**src/rtl/ex_mem_flag_stage_if.sv**
```systemverilog
// ============================================================================
// Module  : ex_mem_flag_stage_if
// Brief   : EX->MEM boundary bundle: EX-side inputs, stall/flush control,
//           latched MEM outputs and the NZCV/branch flag views.
// Revision: 1.0 - initial release
// ============================================================================
`default_nettype none

interface ex_mem_flag_stage_if #(
  parameter int DATA_WIDTH     = 64,
  parameter int REG_ADDR_WIDTH = 5
);
  logic                      ex_valid;
  logic [DATA_WIDTH-1:0]     ex_result;
  logic                      ex_carryout;
  logic                      ex_overflow;
  logic                      ex_set_flags;
  logic                      ex_reg_write;
  logic [REG_ADDR_WIDTH-1:0] ex_rd;
  logic                      stall;
  logic                      flush;

  logic                      mem_valid;
  logic [DATA_WIDTH-1:0]     mem_result;
  logic [REG_ADDR_WIDTH-1:0] mem_rd;
  logic                      mem_reg_write;
  logic [3:0]                flags;
  logic [3:0]                br_flags;
  logic                      ex_zero;

  // Upstream EX stage / hazard unit side
  modport master (
    output ex_valid, ex_result, ex_carryout, ex_overflow, ex_set_flags,
           ex_reg_write, ex_rd, stall, flush,
    input  mem_valid, mem_result, mem_rd, mem_reg_write, flags, br_flags,
           ex_zero
  );

  // Pipeline register side
  modport slave (
    input  ex_valid, ex_result, ex_carryout, ex_overflow, ex_set_flags,
           ex_reg_write, ex_rd, stall, flush,
    output mem_valid, mem_result, mem_rd, mem_reg_write, flags, br_flags,
           ex_zero
  );
endinterface

`default_nettype wire

```
**src/rtl/ex_mem_flag_stage.sv**
```systemverilog
// ============================================================================
// Module  : ex_mem_flag_stage
// Brief   : EX/MEM pipeline latch with architectural NZCV register, zero
//           detect and branch flag view. Optional macro FLAG_FWD_EN forwards
//           the EX-stage NZCV to br_flags.
// Revision: 1.0 - initial release
// ============================================================================
`default_nettype none

module ex_mem_flag_stage #(
  parameter int DATA_WIDTH     = 64,
  parameter int REG_ADDR_WIDTH = 5
) (
  input  wire                        clk,
  input  wire                        rst_n,
  ex_mem_flag_stage_if.slave         bus
);

  logic                      mem_valid_q;
  logic [DATA_WIDTH-1:0]     mem_result_q;
  logic [REG_ADDR_WIDTH-1:0] mem_rd_q;
  logic                      mem_reg_write_q;
  logic [3:0]                flags_q;
  logic [3:0]                ex_nzcv;
  logic                      ex_writes_flags;

  always_comb begin
    ex_nzcv = {bus.ex_result[DATA_WIDTH-1], ~|bus.ex_result,
               bus.ex_carryout, bus.ex_overflow};
    ex_writes_flags = bus.ex_valid & bus.ex_set_flags;
  end

  // Priority: reset > flush > stall > advance
  always_ff @(posedge clk) begin
    if (!rst_n) begin
      mem_valid_q     <= 1'b0;
      mem_result_q    <= '0;
      mem_rd_q        <= '0;
      mem_reg_write_q <= 1'b0;
      flags_q         <= 4'b0000;
    end else if (bus.flush) begin
      mem_valid_q     <= 1'b0;
      mem_result_q    <= '0;
      mem_rd_q        <= '0;
      mem_reg_write_q <= 1'b0;
    end else if (!bus.stall) begin
      mem_valid_q     <= bus.ex_valid;
      mem_result_q    <= bus.ex_result;
      mem_rd_q        <= bus.ex_rd;
      mem_reg_write_q <= bus.ex_valid & bus.ex_reg_write;
      if (ex_writes_flags) begin
        flags_q <= ex_nzcv;
      end
    end
  end

  assign bus.mem_valid     = mem_valid_q;
  assign bus.mem_result    = mem_result_q;
  assign bus.mem_rd        = mem_rd_q;
  assign bus.mem_reg_write = mem_reg_write_q;
  assign bus.flags         = flags_q;
  assign bus.ex_zero       = ~|bus.ex_result;

`ifdef FLAG_FWD_EN
  // A stalled flag-setter is still in EX, so forwarding stays active under stall
  assign bus.br_flags = (ex_writes_flags & ~bus.flush) ? ex_nzcv : flags_q;
`else
  assign bus.br_flags = flags_q;
`endif

endmodule

`default_nettype wire
```
**src/flat_wrapper.sv**
```systemverilog
// flat-port wrapper written by rule: the top's interface ports become plain ports
module ex_mem_flag_stage_flat 
#(
  parameter int DATA_WIDTH     = 64,
  parameter int REG_ADDR_WIDTH = 5
)
  (clk, rst_n, bus_ex_valid, bus_ex_result, bus_ex_carryout, bus_ex_overflow, bus_ex_set_flags, bus_ex_reg_write, bus_ex_rd, bus_stall, bus_flush, bus_mem_valid, bus_mem_result, bus_mem_rd, bus_mem_reg_write, bus_flags, bus_br_flags, bus_ex_zero);
  ex_mem_flag_stage_if #(.DATA_WIDTH(DATA_WIDTH), .REG_ADDR_WIDTH(REG_ADDR_WIDTH)) bus_i ();
  input  wire clk;
  input  wire rst_n;
  input wire logic [$bits(bus_i.ex_valid)-1:0] bus_ex_valid;
  input wire logic [$bits(bus_i.ex_result)-1:0] bus_ex_result;
  input wire logic [$bits(bus_i.ex_carryout)-1:0] bus_ex_carryout;
  input wire logic [$bits(bus_i.ex_overflow)-1:0] bus_ex_overflow;
  input wire logic [$bits(bus_i.ex_set_flags)-1:0] bus_ex_set_flags;
  input wire logic [$bits(bus_i.ex_reg_write)-1:0] bus_ex_reg_write;
  input wire logic [$bits(bus_i.ex_rd)-1:0] bus_ex_rd;
  input wire logic [$bits(bus_i.stall)-1:0] bus_stall;
  input wire logic [$bits(bus_i.flush)-1:0] bus_flush;
  output wire logic [$bits(bus_i.mem_valid)-1:0] bus_mem_valid;
  output wire logic [$bits(bus_i.mem_result)-1:0] bus_mem_result;
  output wire logic [$bits(bus_i.mem_rd)-1:0] bus_mem_rd;
  output wire logic [$bits(bus_i.mem_reg_write)-1:0] bus_mem_reg_write;
  output wire logic [$bits(bus_i.flags)-1:0] bus_flags;
  output wire logic [$bits(bus_i.br_flags)-1:0] bus_br_flags;
  output wire logic [$bits(bus_i.ex_zero)-1:0] bus_ex_zero;
  assign bus_i.ex_valid = bus_ex_valid;
  assign bus_i.ex_result = bus_ex_result;
  assign bus_i.ex_carryout = bus_ex_carryout;
  assign bus_i.ex_overflow = bus_ex_overflow;
  assign bus_i.ex_set_flags = bus_ex_set_flags;
  assign bus_i.ex_reg_write = bus_ex_reg_write;
  assign bus_i.ex_rd = bus_ex_rd;
  assign bus_i.stall = bus_stall;
  assign bus_i.flush = bus_flush;
  assign bus_mem_valid = bus_i.mem_valid;
  assign bus_mem_result = bus_i.mem_result;
  assign bus_mem_rd = bus_i.mem_rd;
  assign bus_mem_reg_write = bus_i.mem_reg_write;
  assign bus_flags = bus_i.flags;
  assign bus_br_flags = bus_i.br_flags;
  assign bus_ex_zero = bus_i.ex_zero;
  ex_mem_flag_stage #(.DATA_WIDTH(DATA_WIDTH), .REG_ADDR_WIDTH(REG_ADDR_WIDTH)) u_core (.clk(clk), .rst_n(rst_n), .bus(bus_i));
endmodule
```
**config.mk**
```make
export PLATFORM = asap7
export DESIGN_NAME = ex_mem_flag_stage_flat
export DESIGN_NICKNAME = d
export VERILOG_FILES = /design/src/rtl/ex_mem_flag_stage_if.sv /design/src/rtl/ex_mem_flag_stage.sv /design/src/flat_wrapper.sv
export SDC_FILE = /design/constraint.sdc
export NUM_CORES = 1
export LEC_CHECK = 0
export BUFFER_PORTS_ARGS = -buffer_cell BUFx3_ASAP7_75t_R
export CAP_MARGIN = 20
export CORE_MARGIN = 1.5
export CORE_UTILIZATION = 45
export CORNER = BC
export CTS_BUF_LIST = BUFx16f_ASAP7_75t_R
export DETAILED_ROUTE_END_ITERATION = 10
export PLACE_DENSITY_LB_ADDON = 0.25
export SLEW_MARGIN = 20
export SYNTH_ARGS = -nofsm -noshare
export SYNTH_HDL_FRONTEND = slang
export SYNTH_SLANG_ARGS = --single-unit
```
**constraint.sdc**
```tcl
# times in ps, capacitances in fF
create_clock -name clk -period 210 [get_ports clk]
set_input_delay 10.5 -clock clk [delete_from_list [all_inputs] [get_ports clk]]
set_output_delay 10.5 -clock clk [all_outputs]
set_load 2 [all_outputs]
```
==> impl_metrics.env, run 1 <==
export IMPL_status="complete, no violations"
export IMPL_ys_seq_area_share_pct=48.56
export IMPL_post_cts_resized=0
export IMPL_grt_ovfl_total=0
export IMPL_vias=3750
export IMPL_die_h_um=13.00
export IMPL_slew_violations=0
export IMPL_slowest_stage="OR5x1"
export IMPL_die_x_um=13.00
export IMPL_max_freq_mhz=6108
export IMPL_fin_crit_ps=163.7
export IMPL_max_slew_margin_pct=74.57
export IMPL_hold_violations=0
export IMPL_worstMarginPinSlew_ps=81.38
export IMPL_critPathKind="in2out"
export IMPL_fin_ws_ps=46.27
export IMPL_fin_crit_sh_pct=77.97
export IMPL_synthSimpleGateAreaFrac_pct=20.10
export IMPL_grt_max_degree=72
export IMPL_cp_required_ps=200
export IMPL_drt_iter0_markers=124
export IMPL_cts_tree="done"
export IMPL_rows=36
export IMPL_max_stage_delay_ps=35
export IMPL_pin_count=158
export IMPL_cts_setup_buffers=0
export IMPL_pwr_share_seq_pct=39.6
export IMPL_p_leak_nw=45.71
export IMPL_finalSetupViolCount=0
export IMPL_syn_num_nets=432
export IMPL_drt_wl_total_um=1163
export IMPL_switching_share_pct=22.41
export IMPL_yosys_warnings=1
export IMPL_syn_area_per_cell_um2=0.1272
export IMPL_initial_utilization_pct=46.38
export IMPL_root_buffer="BUFx16f"
export IMPL_synthAdderAreaFrac_pct=0
export IMPL_whs_ps=5.759
export IMPL_min_path_type="in2reg"
export IMPL_fin_skew_ps=0
export IMPL_synthDistinctLibCells=13
export IMPL_netlist_area_um2=45.04
export IMPL_hold_buffers=5
export IMPL_ant_nets=0
export IMPL_grt_pass1_wl_um=1748
export IMPL_synth_seq_cells=75
export IMPL_path_cells="BUFx2 > BUFx3 > OR4x1 > OR5x1 > OR4x1 > NOR2x2 > BUFx3"
export IMPL_diodes=0
export IMPL_avgViaCountPerCell=6.454
export IMPL_clk_pin_slew_ps=10
export IMPL_power_total_mw=1.454
export IMPL_wl_per_cell_um=2.002
export IMPL_synth_comb_area_leader="simple AND/OR/NAND/NOR gates"
export IMPL_clockPowerShare_pct=46.5
export IMPL_clkLatencyLatePin_ps=37
export IMPL_area_growth_pct=40.53
export IMPL_rsz0062_at_grt="false"
export IMPL_power_share_combinational_pct=13.9
export IMPL_tritoncts_num_buffers=9
export IMPL_place_ws_ps=49.96
export IMPL_cap_violations=0
export IMPL_finalNetCount=583
export IMPL_cp_max_fo=3
export IMPL_tns_ps=0
export IMPL_drive_gt1_share_pct=64.64
export IMPL_rrSetupSlack_ps=118
export IMPL_crit_path_start_kind="primary input"
export IMPL_critPathCaptureType="primary output"
export IMPL_port_buffers=157
export IMPL_core_area_um2=97.10
export IMPL_synthCells=354
export IMPL_grt_usage_pct=8.214
export IMPL_synthXorXnorAreaFrac_pct=0
export IMPL_clock_sinks=75
export IMPL_power_density_mw_per_mm2=22980
export IMPL_place_gp_congestion=0.5829
export IMPL_die_area_um2=169.1
export IMPL_crit_arrival_ps=153
export IMPL_ctsLongestPathBuffers=2
export IMPL_drcViolationCount=0
export IMPL_first_pass_iters=4
export IMPL_ir_drop_uv=9426
export IMPL_grt_pass1_vias=3563
export IMPL_internal_power_mw=1.129
export IMPL_synth_compound_area_share_pct=19.29
export IMPL_switchingPower_uw=325.9
export IMPL_hpwl_um=886.1
export IMPL_htree_num_levels=3
## area by class of cell
| type | count | area [µm²] |
|---|---|---|
| fillers | 503 | 33.81 |
| flip-flops and latches | 75 | 21.87 |
| multi-input cells | 173 | 17.74 |
| repair buffers | 167 | 14.59 |
| inverters | 79 | 3.455 |
| clock buffers | 10 | 3.208 |
| well taps | 72 | 2.100 |
| clock inverters | 5 | 0.3208 |
## routing by layer
metal | vias to the layer above | share of wire (%) | routed length (µm) | GRT usage (%)
M1 | 1455 | - | - | -
M2 | 1883 | 37 | 432 | 17.17
M3 | 311 | 41 | 476 | 14.33
M4 | 99 | 14 | 161 | 5.288
M5 | 2 | 7.9 | 92 | 4.041
M6 | 0 | 0 | 0 | 0
M7 | - | 0 | 0 | 0
## power groups by stage
stage | sequential [mW] | clock, mW | combinational (mW)
final | 0.576 | 0.676 | 0.202
after detailed placement | 0.588 | 0 | 0.201
after global routing | 0.576 | 0.701 | 0.212
after global placement | 0.588 | 0 | 0.200
after CTS | 0.576 | 0.681 | 0.204
after floorplan | 0.588 | 0 | 0.110
## metrics by stage
step	area, µm²	utilization, %	instances
floorplan	45.04	-	354
global placement	59.40	61.17	561
detailed placement	59.40	61.17	561
CTS	63.29	65.18	581
global route	63.29	65.18	581
finish	63.29	65.18	581
## cell usage after synthesis
cell / instances / area [µm²]
AO21x1: 2 / 0.1750
AND3x1: 1 / 0.08748
OR2x4: 1 / 0.1166
NOR2x2: 1 / 0.1458
OA211x2: 73 / 8.515
OR5x1: 8 / 0.9331
OR2x2: 68 / 5.949
NAND2x1: 4 / 0.3499
INVx1: 79 / 3.455
DFFHQNx1: 75 / 21.87
OR4x1: 11 / 1.123
BUFx2: 27 / 1.968
AND2x2: 4 / 0.3499
## sequential cells by signal, summed over array words and instances (netlist names)
| signal | count |
|---|---|
| u_core.bus.mem_result | 64 |
| u_core.bus.mem_rd | 5 |
| u_core.bus.br_flags | 4 |
| u_core.bus.mem_reg_write | 1 |
| u_core.bus.mem_valid | 1 |
## worst max-delay path, delay by kind of cell
kind,cells,cell delay (ps)
simple gates,4,101
buf+inv,3,40
## worst paths after layout
path,start,end,cells past startpoint
worst max-delay path,bus_ex_result[63],bus_ex_zero,7
worst max register to register,u_core.bus.mem_result[60]$_SDFFE_PP0N_,u_core.bus.mem_result[60]$_SDFFE_PP0N_,4
worst min register to register,u_core.bus.mem_result[15]$_SDFFE_PP0N_,u_core.bus.mem_result[15]$_SDFFE_PP0N_,2
worst min-delay path,bus_ex_overflow,u_core.bus.br_flags[0]$_SDFFE_PN0P_,3
## logic make-up (layout without fill, tap and decap cells)
family	count (synthesis)	in the layout
AOI/OAI and AO/OA	75	75
buffers and inverters	106	261
DFF	75	75
and+or+nand+nor	98	98
## placed cells by master (no fill, tap or decap), drive strengths merged
master	count
AND2	4
AND3	1
AO21	2
BUF	177
DFFHQN	75
INV	84
NAND2	4
NOR2	1
OA211	73
OR2	69
OR4	11
OR5	8
Power figures use the tool's default switching activity.
==> run 2, diff against run 1 <==
==> constraint.sdc (replaced) <==
# times in ps, capacitances in fF
create_clock -name clk -period 164 [get_ports clk]
set_input_delay 8.2 -clock clk [delete_from_list [all_inputs] [get_ports clk]]
set_output_delay 8.2 -clock clk [all_outputs]
set_load 2 [all_outputs]
==> run 2 against run 1 <==
Cell count grew 0.86%. Die area is the same. Sequential power increased by 28%. Setup slack lost 39 ps. Combinational power is 30% higher. Routed wire length rose by 1.5%. Clock power grew 29%. Critical endpoint unchanged.
==> impl_metrics.env, run 2 (synthesis gave the netlist of run 1 again) <==
export IMPL_min_to="u_core.bus.mem_reg_write$_SDFFE_PP0N_"
export IMPL_worstMarginPinSlew_ps=59.70
export IMPL_clkLatencyLatePin_ps=38
export IMPL_cp_max_fo=3
export IMPL_ctsLongestPathBuffers=2
export IMPL_ant_nets=0
export IMPL_min_path_type="in2reg"
export IMPL_fin_crit_sh_pct=95.28
export IMPL_die_h_um=13.00
export IMPL_regToRegStartpoint="u_core.bus.mem_result[60]$_SDFFE_PP0N_"
export IMPL_cap_violations=0
export IMPL_tritoncts_num_buffers=9
export IMPL_fin_util_pct=65.60
export IMPL_fin_skew_ps=0
export IMPL_area_growth_pct=41.44
export IMPL_power_share_combinational_pct=14.0
export IMPL_max_slew_margin_pct=81.34
export IMPL_crit_path_start_kind="primary input"
export IMPL_slew_violations=0
export IMPL_crit_arrival_ps=148
export IMPL_wl_per_cell_um=2.015
export IMPL_initial_utilization_pct=46.38
export IMPL_clk_pin_slew_ps=8
export IMPL_place_gp_congestion=0.5777
export IMPL_port_buffers=157
export IMPL_finalSetupViolCount=0
export IMPL_layout_common_cells="161 x BUFx3, 80 x INVx1, 75 x DFFHQNx1"
export IMPL_finalNetCount=587
export IMPL_grt_pass1_wl_um=1785
export IMPL_htree_num_levels=3
export IMPL_avgViaCountPerCell=6.468
export IMPL_switchingPower_uw=423.0
export IMPL_drt_wl_total_um=1181
export IMPL_r2r_end="u_core.bus.mem_result[60]$_SDFFE_PP0N_"
export IMPL_whs_ps=5.859
export IMPL_p_leak_nw=46.05
export IMPL_core_area_um2=97.10
export IMPL_die_area_um2=169.1
export IMPL_rrSetupSlack_ps=71
export IMPL_hold_depth=4
export IMPL_hold_violations=0
export IMPL_diodes=0
export IMPL_clockPowerShare_pct=46.6
export IMPL_internal_power_mw=1.448
export IMPL_pwr_share_seq_pct=39.4
export IMPL_critPathKind="in2out"
export IMPL_power_density_mw_per_mm2=29370
export IMPL_r2r_cells=4
export IMPL_drt_iter0_markers=123
export IMPL_critPathCaptureType="primary output"
export IMPL_max_freq_mhz=6400
export IMPL_grt_ovfl_total=0
export IMPL_hpwl_um=903.3
export IMPL_root_buffer="BUFx16f"
export IMPL_clock_sinks=75
export IMPL_rsz0062_at_grt="false"
export IMPL_min_from="bus_ex_reg_write"
export IMPL_tns_ps=0
export IMPL_largest_reg_flops=64
export IMPL_cp_required_ps=156
export IMPL_drcViolationCount=0
export IMPL_grt_max_degree=41
export IMPL_vias=3790
export IMPL_grt_usage_pct=8.315
export IMPL_status="complete, no violations"
export IMPL_rows=36
export IMPL_switching_share_pct=22.61
export IMPL_num_fill_cells=534
export IMPL_drive_gt1_share_pct=64.79
export IMPL_first_pass_iters=4
export IMPL_grt_pass1_vias=3634
export IMPL_mostFrequentLayoutCell="BUFx3"
export IMPL_cts_tree="done"
export IMPL_fin_crit_ps=156.3
export IMPL_ir_drop_uv=13920
export IMPL_die_x_um=13.00
export IMPL_pin_count=158
-- run 2: per-layer routing --
| metal | global-route usage [%] | vias to the layer above | routed length, µm |
|---|---|---|---|
| M1 | - | 1464 | - |
| M6 | 0 | 0 | 0 |
| M5 | 4.139 | 0 | 90 |
| M7 | 0 | - | 0 |
| M3 | 14.90 | 285 | 505 |
| M4 | 4.931 | 94 | 155 |
| M2 | 17.27 | 1947 | 429 |
-- run 2: per-stage QoR --
stage,instances,power (mW),setup slack (ps),instance area [µm²]
6_report,586,1.871,7.744,63.70
5_1_grt,586,1.911,2.908,63.70
4_1_cts,586,1.879,7.228,63.70
3_5_place_dp,562,1.012,5.778,59.54
3_3_place_gp,562,1.011,6.914,59.54
2_1_floorplan,354,0.8933,21.90,45.04
-- run 2: critical path, stage by stage --
cell    delay [ps]
BUFx2           11
BUFx3           14
OR4x1           23
OR5x1           35
OR4x1           31
NOR2x2          10
BUFx3           15
-- run 2: how the worst max path moves through the flow --
stage / slack (ps) / endpoint / start
2_1_floorplan: 22 / u_core.bus.br_flags[2]$_SDFFE_PN0P_ / bus_ex_result[57]
3_3_place_gp: 7 / u_core.bus.br_flags[2]$_SDFFE_PN0P_ / bus_ex_result[55]
3_5_place_dp: 6 / u_core.bus.br_flags[2]$_SDFFE_PN0P_ / bus_ex_result[55]
4_1_cts: 7 / bus_ex_zero / bus_ex_result[63]
5_1_grt: 3 / bus_ex_zero / bus_ex_result[63]
6_report: 8 / bus_ex_zero / bus_ex_result[63]
-- run 2: cell type report --
class / instances / area, µm² / area share, %
multi-input cells: 173 / 17.74 / 27.86
flip-flops and latches: 75 / 21.87 / 34.33
well taps: 72 / 2.100 / 3.296
inverters: 79 / 3.455 / 5.425
repair buffers: 171 / 14.96 / 23.48
clock buffers: 10 / 3.208 / 5.035
clock inverters: 6 / 0.3645 / 0.5722
-- run 2: timing repair --
action                     in CTS  in global routing
hold endpoints to repair        5                  0
setup buffers                   0                  0
setup endpoints to repair       0                  0
hold buffers                    8                  0
gates resized for setup         0                  0
-- run 2: power by group through the flow --
stage / logic (mW) / clock network [mW] / registers [mW]
finish: 0.262 / 0.871 / 0.737
CTS: 0.264 / 0.877 / 0.738
global placement: 0.257 / 0 / 0.753
detailed placement: 0.259 / 0 / 0.753
global route: 0.274 / 0.901 / 0.737
floorplan: 0.141 / 0 / 0.752
==> run 3, diff against run 2 <==
--- a/config.mk
+++ b/config.mk
@@ -5,10 +5,11 @@
 export SDC_FILE = /design/constraint.sdc
 export NUM_CORES = 1
 export LEC_CHECK = 0
+export ABC_AREA = 1
 export BUFFER_PORTS_ARGS = -buffer_cell BUFx3_ASAP7_75t_R
 export CAP_MARGIN = 20
 export CORE_MARGIN = 1.5
-export CORE_UTILIZATION = 45
+export CORE_UTILIZATION = 50
 export CORNER = BC
 export CTS_BUF_LIST = BUFx16f_ASAP7_75t_R
 export DETAILED_ROUTE_END_ITERATION = 10
==> run 3 against run 2 <==
Clock skew unchanged. Final area up 14%. Global-route usage up 0.56 points. Largest power group unchanged. Critical path depth up 3. Routed wire length up 3.0%. Hold slack worse by 3.5 ps. Fmax up 22%. Power up 3.5%. First-iteration DRC count down 44%. Sequential share of layout area down 4.3 points.
==> impl_metrics.env, run 3 <==
export IMPL_critPathTopFamily="simple AND/OR/NAND/NOR gates"
export IMPL_crit_path_start_kind="primary input"
export IMPL_synth_seq_cells=75
export IMPL_largest_reg_flops=64
export IMPL_multi_input_area_um2=21.30
export IMPL_clk_pin_slew_ps=8
export IMPL_synthTopCellsByArea="DFFHQNx1 44%, OA21x2 30%, NOR2x1 7.5%"
export IMPL_initial_utilization_pct=51.31
export IMPL_finalSetupViolCount=0
export IMPL_synth_top_area_share_pct=44.38
export IMPL_critPathKind="in2out"
export IMPL_path_cells="BUFx2 > BUFx3 > NOR2x1 > NAND2x1 > NOR2x1 > NAND2x1 > NOR2x1 > NAND2x1 > INVx1 > BUFx3"
export IMPL_rows=36
export IMPL_avgViaCountPerCell=5.890
export IMPL_ys_dominant_reg_cell="DFFHQNx1"
export IMPL_dp_cells=609
export IMPL_grt_usage_pct=8.875
export IMPL_min_to="u_core.bus.br_flags[2]$_SDFFE_PN0P_"
export IMPL_cp_required_ps=156
export IMPL_slew_violations=0
export IMPL_max_stage_delay_ps=15
export IMPL_fin_crit_sh_pct=78.41
export IMPL_diodes=0
export IMPL_vias=4135
export IMPL_mostFrequentLayoutCell="BUFx3"
export IMPL_syn_area_per_cell_um2=0.1238
export IMPL_yosys_warnings=1
export IMPL_hold_violations=0
export IMPL_clkLatencyLatePin_ps=37
export IMPL_netlist_area_um2=49.28
export IMPL_num_fill_cells=504
export IMPL_max_slew_margin_pct=79.61
export IMPL_crit_arrival_ps=120
export IMPL_ys_async_sr_fraction_pct=0
export IMPL_drt_iter0_markers=69
export IMPL_r2r_cells=4
export IMPL_die_x_um=12.93
export IMPL_root_buffer="BUFx16f"
export IMPL_max_freq_mhz=7776
export IMPL_grt_ovfl_total=0
export IMPL_synthDistinctLibCells=16
export IMPL_synth_common_cells="144 x OA21x2, 78 x INVx1, 75 x DFFHQNx1"
export IMPL_p_leak_nw=49.59
export IMPL_fin_crit_ps=128.6
export IMPL_r2r_end="u_core.bus.br_flags[0]$_SDFFE_PN0P_"
export IMPL_synthCells=398
export IMPL_tritoncts_num_buffers=9
export IMPL_status="complete, no violations"
export IMPL_ir_drop_uv=13990
export IMPL_post_cts_resized=0
export IMPL_grt_pass1_vias=4191
export IMPL_htree_num_levels=3
export IMPL_area_growth_pct=47.63
export IMPL_syn_num_nets=476
export IMPL_whs_ps=2.316
export IMPL_clock_sinks=75
export IMPL_core_area_um2=96.05
export IMPL_ant_nets=0
export IMPL_port_buffers=157
export IMPL_wl_per_cell_um=1.734
export IMPL_slowest_stage="BUFx3"
export IMPL_tns_ps=0
export IMPL_instances_no_fill=702
export IMPL_die_h_um=12.93
export IMPL_rsz0062_at_grt="false"
export IMPL_ctsLongestPathBuffers=2
export IMPL_place_gp_congestion=0.5332
export IMPL_worstMarginPinSlew_ps=65.25
export IMPL_rrSetupSlack_ps=63
export IMPL_fin_util_pct=75.74
export IMPL_power_total_mw=1.936
export IMPL_cts_tree="done"
export IMPL_grt_pass1_wl_um=1920
export IMPL_min_from="bus_ex_set_flags"
export IMPL_regToRegStartpoint="u_core.bus.br_flags[0]$_SDFFE_PN0P_"
export IMPL_min_path_type="in2reg"
export IMPL_fin_skew_ps=0
export IMPL_critPathCaptureType="primary output"
export IMPL_yosysTopAreaCell="DFFHQNx1"
export IMPL_synth_most_common_cell="OA21x2"
export IMPL_ff_latch_area_um2=21.87
export IMPL_pin_count=158
export IMPL_path_buf_inv=4
export IMPL_grt_max_degree=40
export IMPL_power_density_mw_per_mm2=26610
export IMPL_cp_max_fo=2
export IMPL_drt_wl_total_um=1217
export IMPL_cap_violations=0
export IMPL_drcViolationCount=0
export IMPL_first_pass_iters=2
export IMPL_finalNetCount=704
export IMPL_ys_seq_area_share_pct=44.38
export IMPL_die_area_um2=167.1
export IMPL_hold_depth=3
export IMPL_drive_gt1_share_pct=64.92
export IMPL_hpwl_um=902.5
export IMPL_layout_common_cells="161 x BUFx3, 144 x OA21x2, 79 x INVx1"
==> run 3: worst register-to-register path, stage by stage (launching register included) <==
cell and delay [ps]:
DFFHQNx1 34, INVx1 13, OA21x2 18, OA21x2 15, BUFx2 12
==> run 3: cell families after synthesis <==
kind of cell	Yosys count	synth area share, %
and+or+nand+nor	68	12.54
AOI/OAI and AO/OA	148	30.68
DFF	75	44.38
buffers and inverters	107	12.40
==> run 3: how the worst max path moves through the flow <==
stage,start,endpoint,slack (ps),cells after the start
finish,bus_ex_result[22],bus_ex_zero,35,10
global route,bus_ex_result[18],bus_ex_zero,27,10
CTS,bus_ex_result[18],bus_ex_zero,35,10
detailed placement,rst_n,u_core.bus.mem_result[11]$_SDFFE_PP0N_,33,6
global placement,rst_n,u_core.bus.mem_result[19]$_SDFFE_PP0N_,34,6
floorplan,bus_stall,u_core.bus.mem_result[50]$_SDFFE_PP0N_,63,5
==> run 3: layer usage <==
metal | wire length, µm | track usage [%] | vias up
M2 | 444 | 18.01 | 2099
M1 | - | - | 1695
M3 | 553 | 17.39 | 246
M5 | 90 | 3.988 | 0
M7 | 0 | 0 | -
M4 | 128 | 4.190 | 95
M6 | 0 | 0 | 0
==> run 3: layout make-up <==
class,instances,area share (%)
tap,72,2.886
multi-input combinational,216,29.28
clock buffer,10,4.409
clock inverter,5,0.4409
timing repair buffer,243,27.98
sequential,75,30.06
inverter,81,4.950
==> run 3: what timing repair did <==
action | CTS | global route
hold endpoints to repair | 74 | 0
endpoints found under the setup margin | 0 | 0
hold buffers | 78 | 0
setup buffers | 0 | 0
==> run 3: where the power goes <==
part	total, mW	internal [mW]	switching, mW
sequential	0.736	0.728	0.00824
combinational	0.334	0.193	0.141
clock	0.866	0.563	0.302
total	1.94	1.48	0.452
==> run 3: metrics by stage <==
step | cell area [µm²] | setup WS, ps
2_1_floorplan | 49.28 | 62.96
3_3_place_gp | 63.54 | 34.30
3_5_place_dp | 63.54 | 33.17
4_1_cts | 72.75 | 35.26
5_1_grt | 72.75 | 27.20
6_report | 72.75 | 35.40
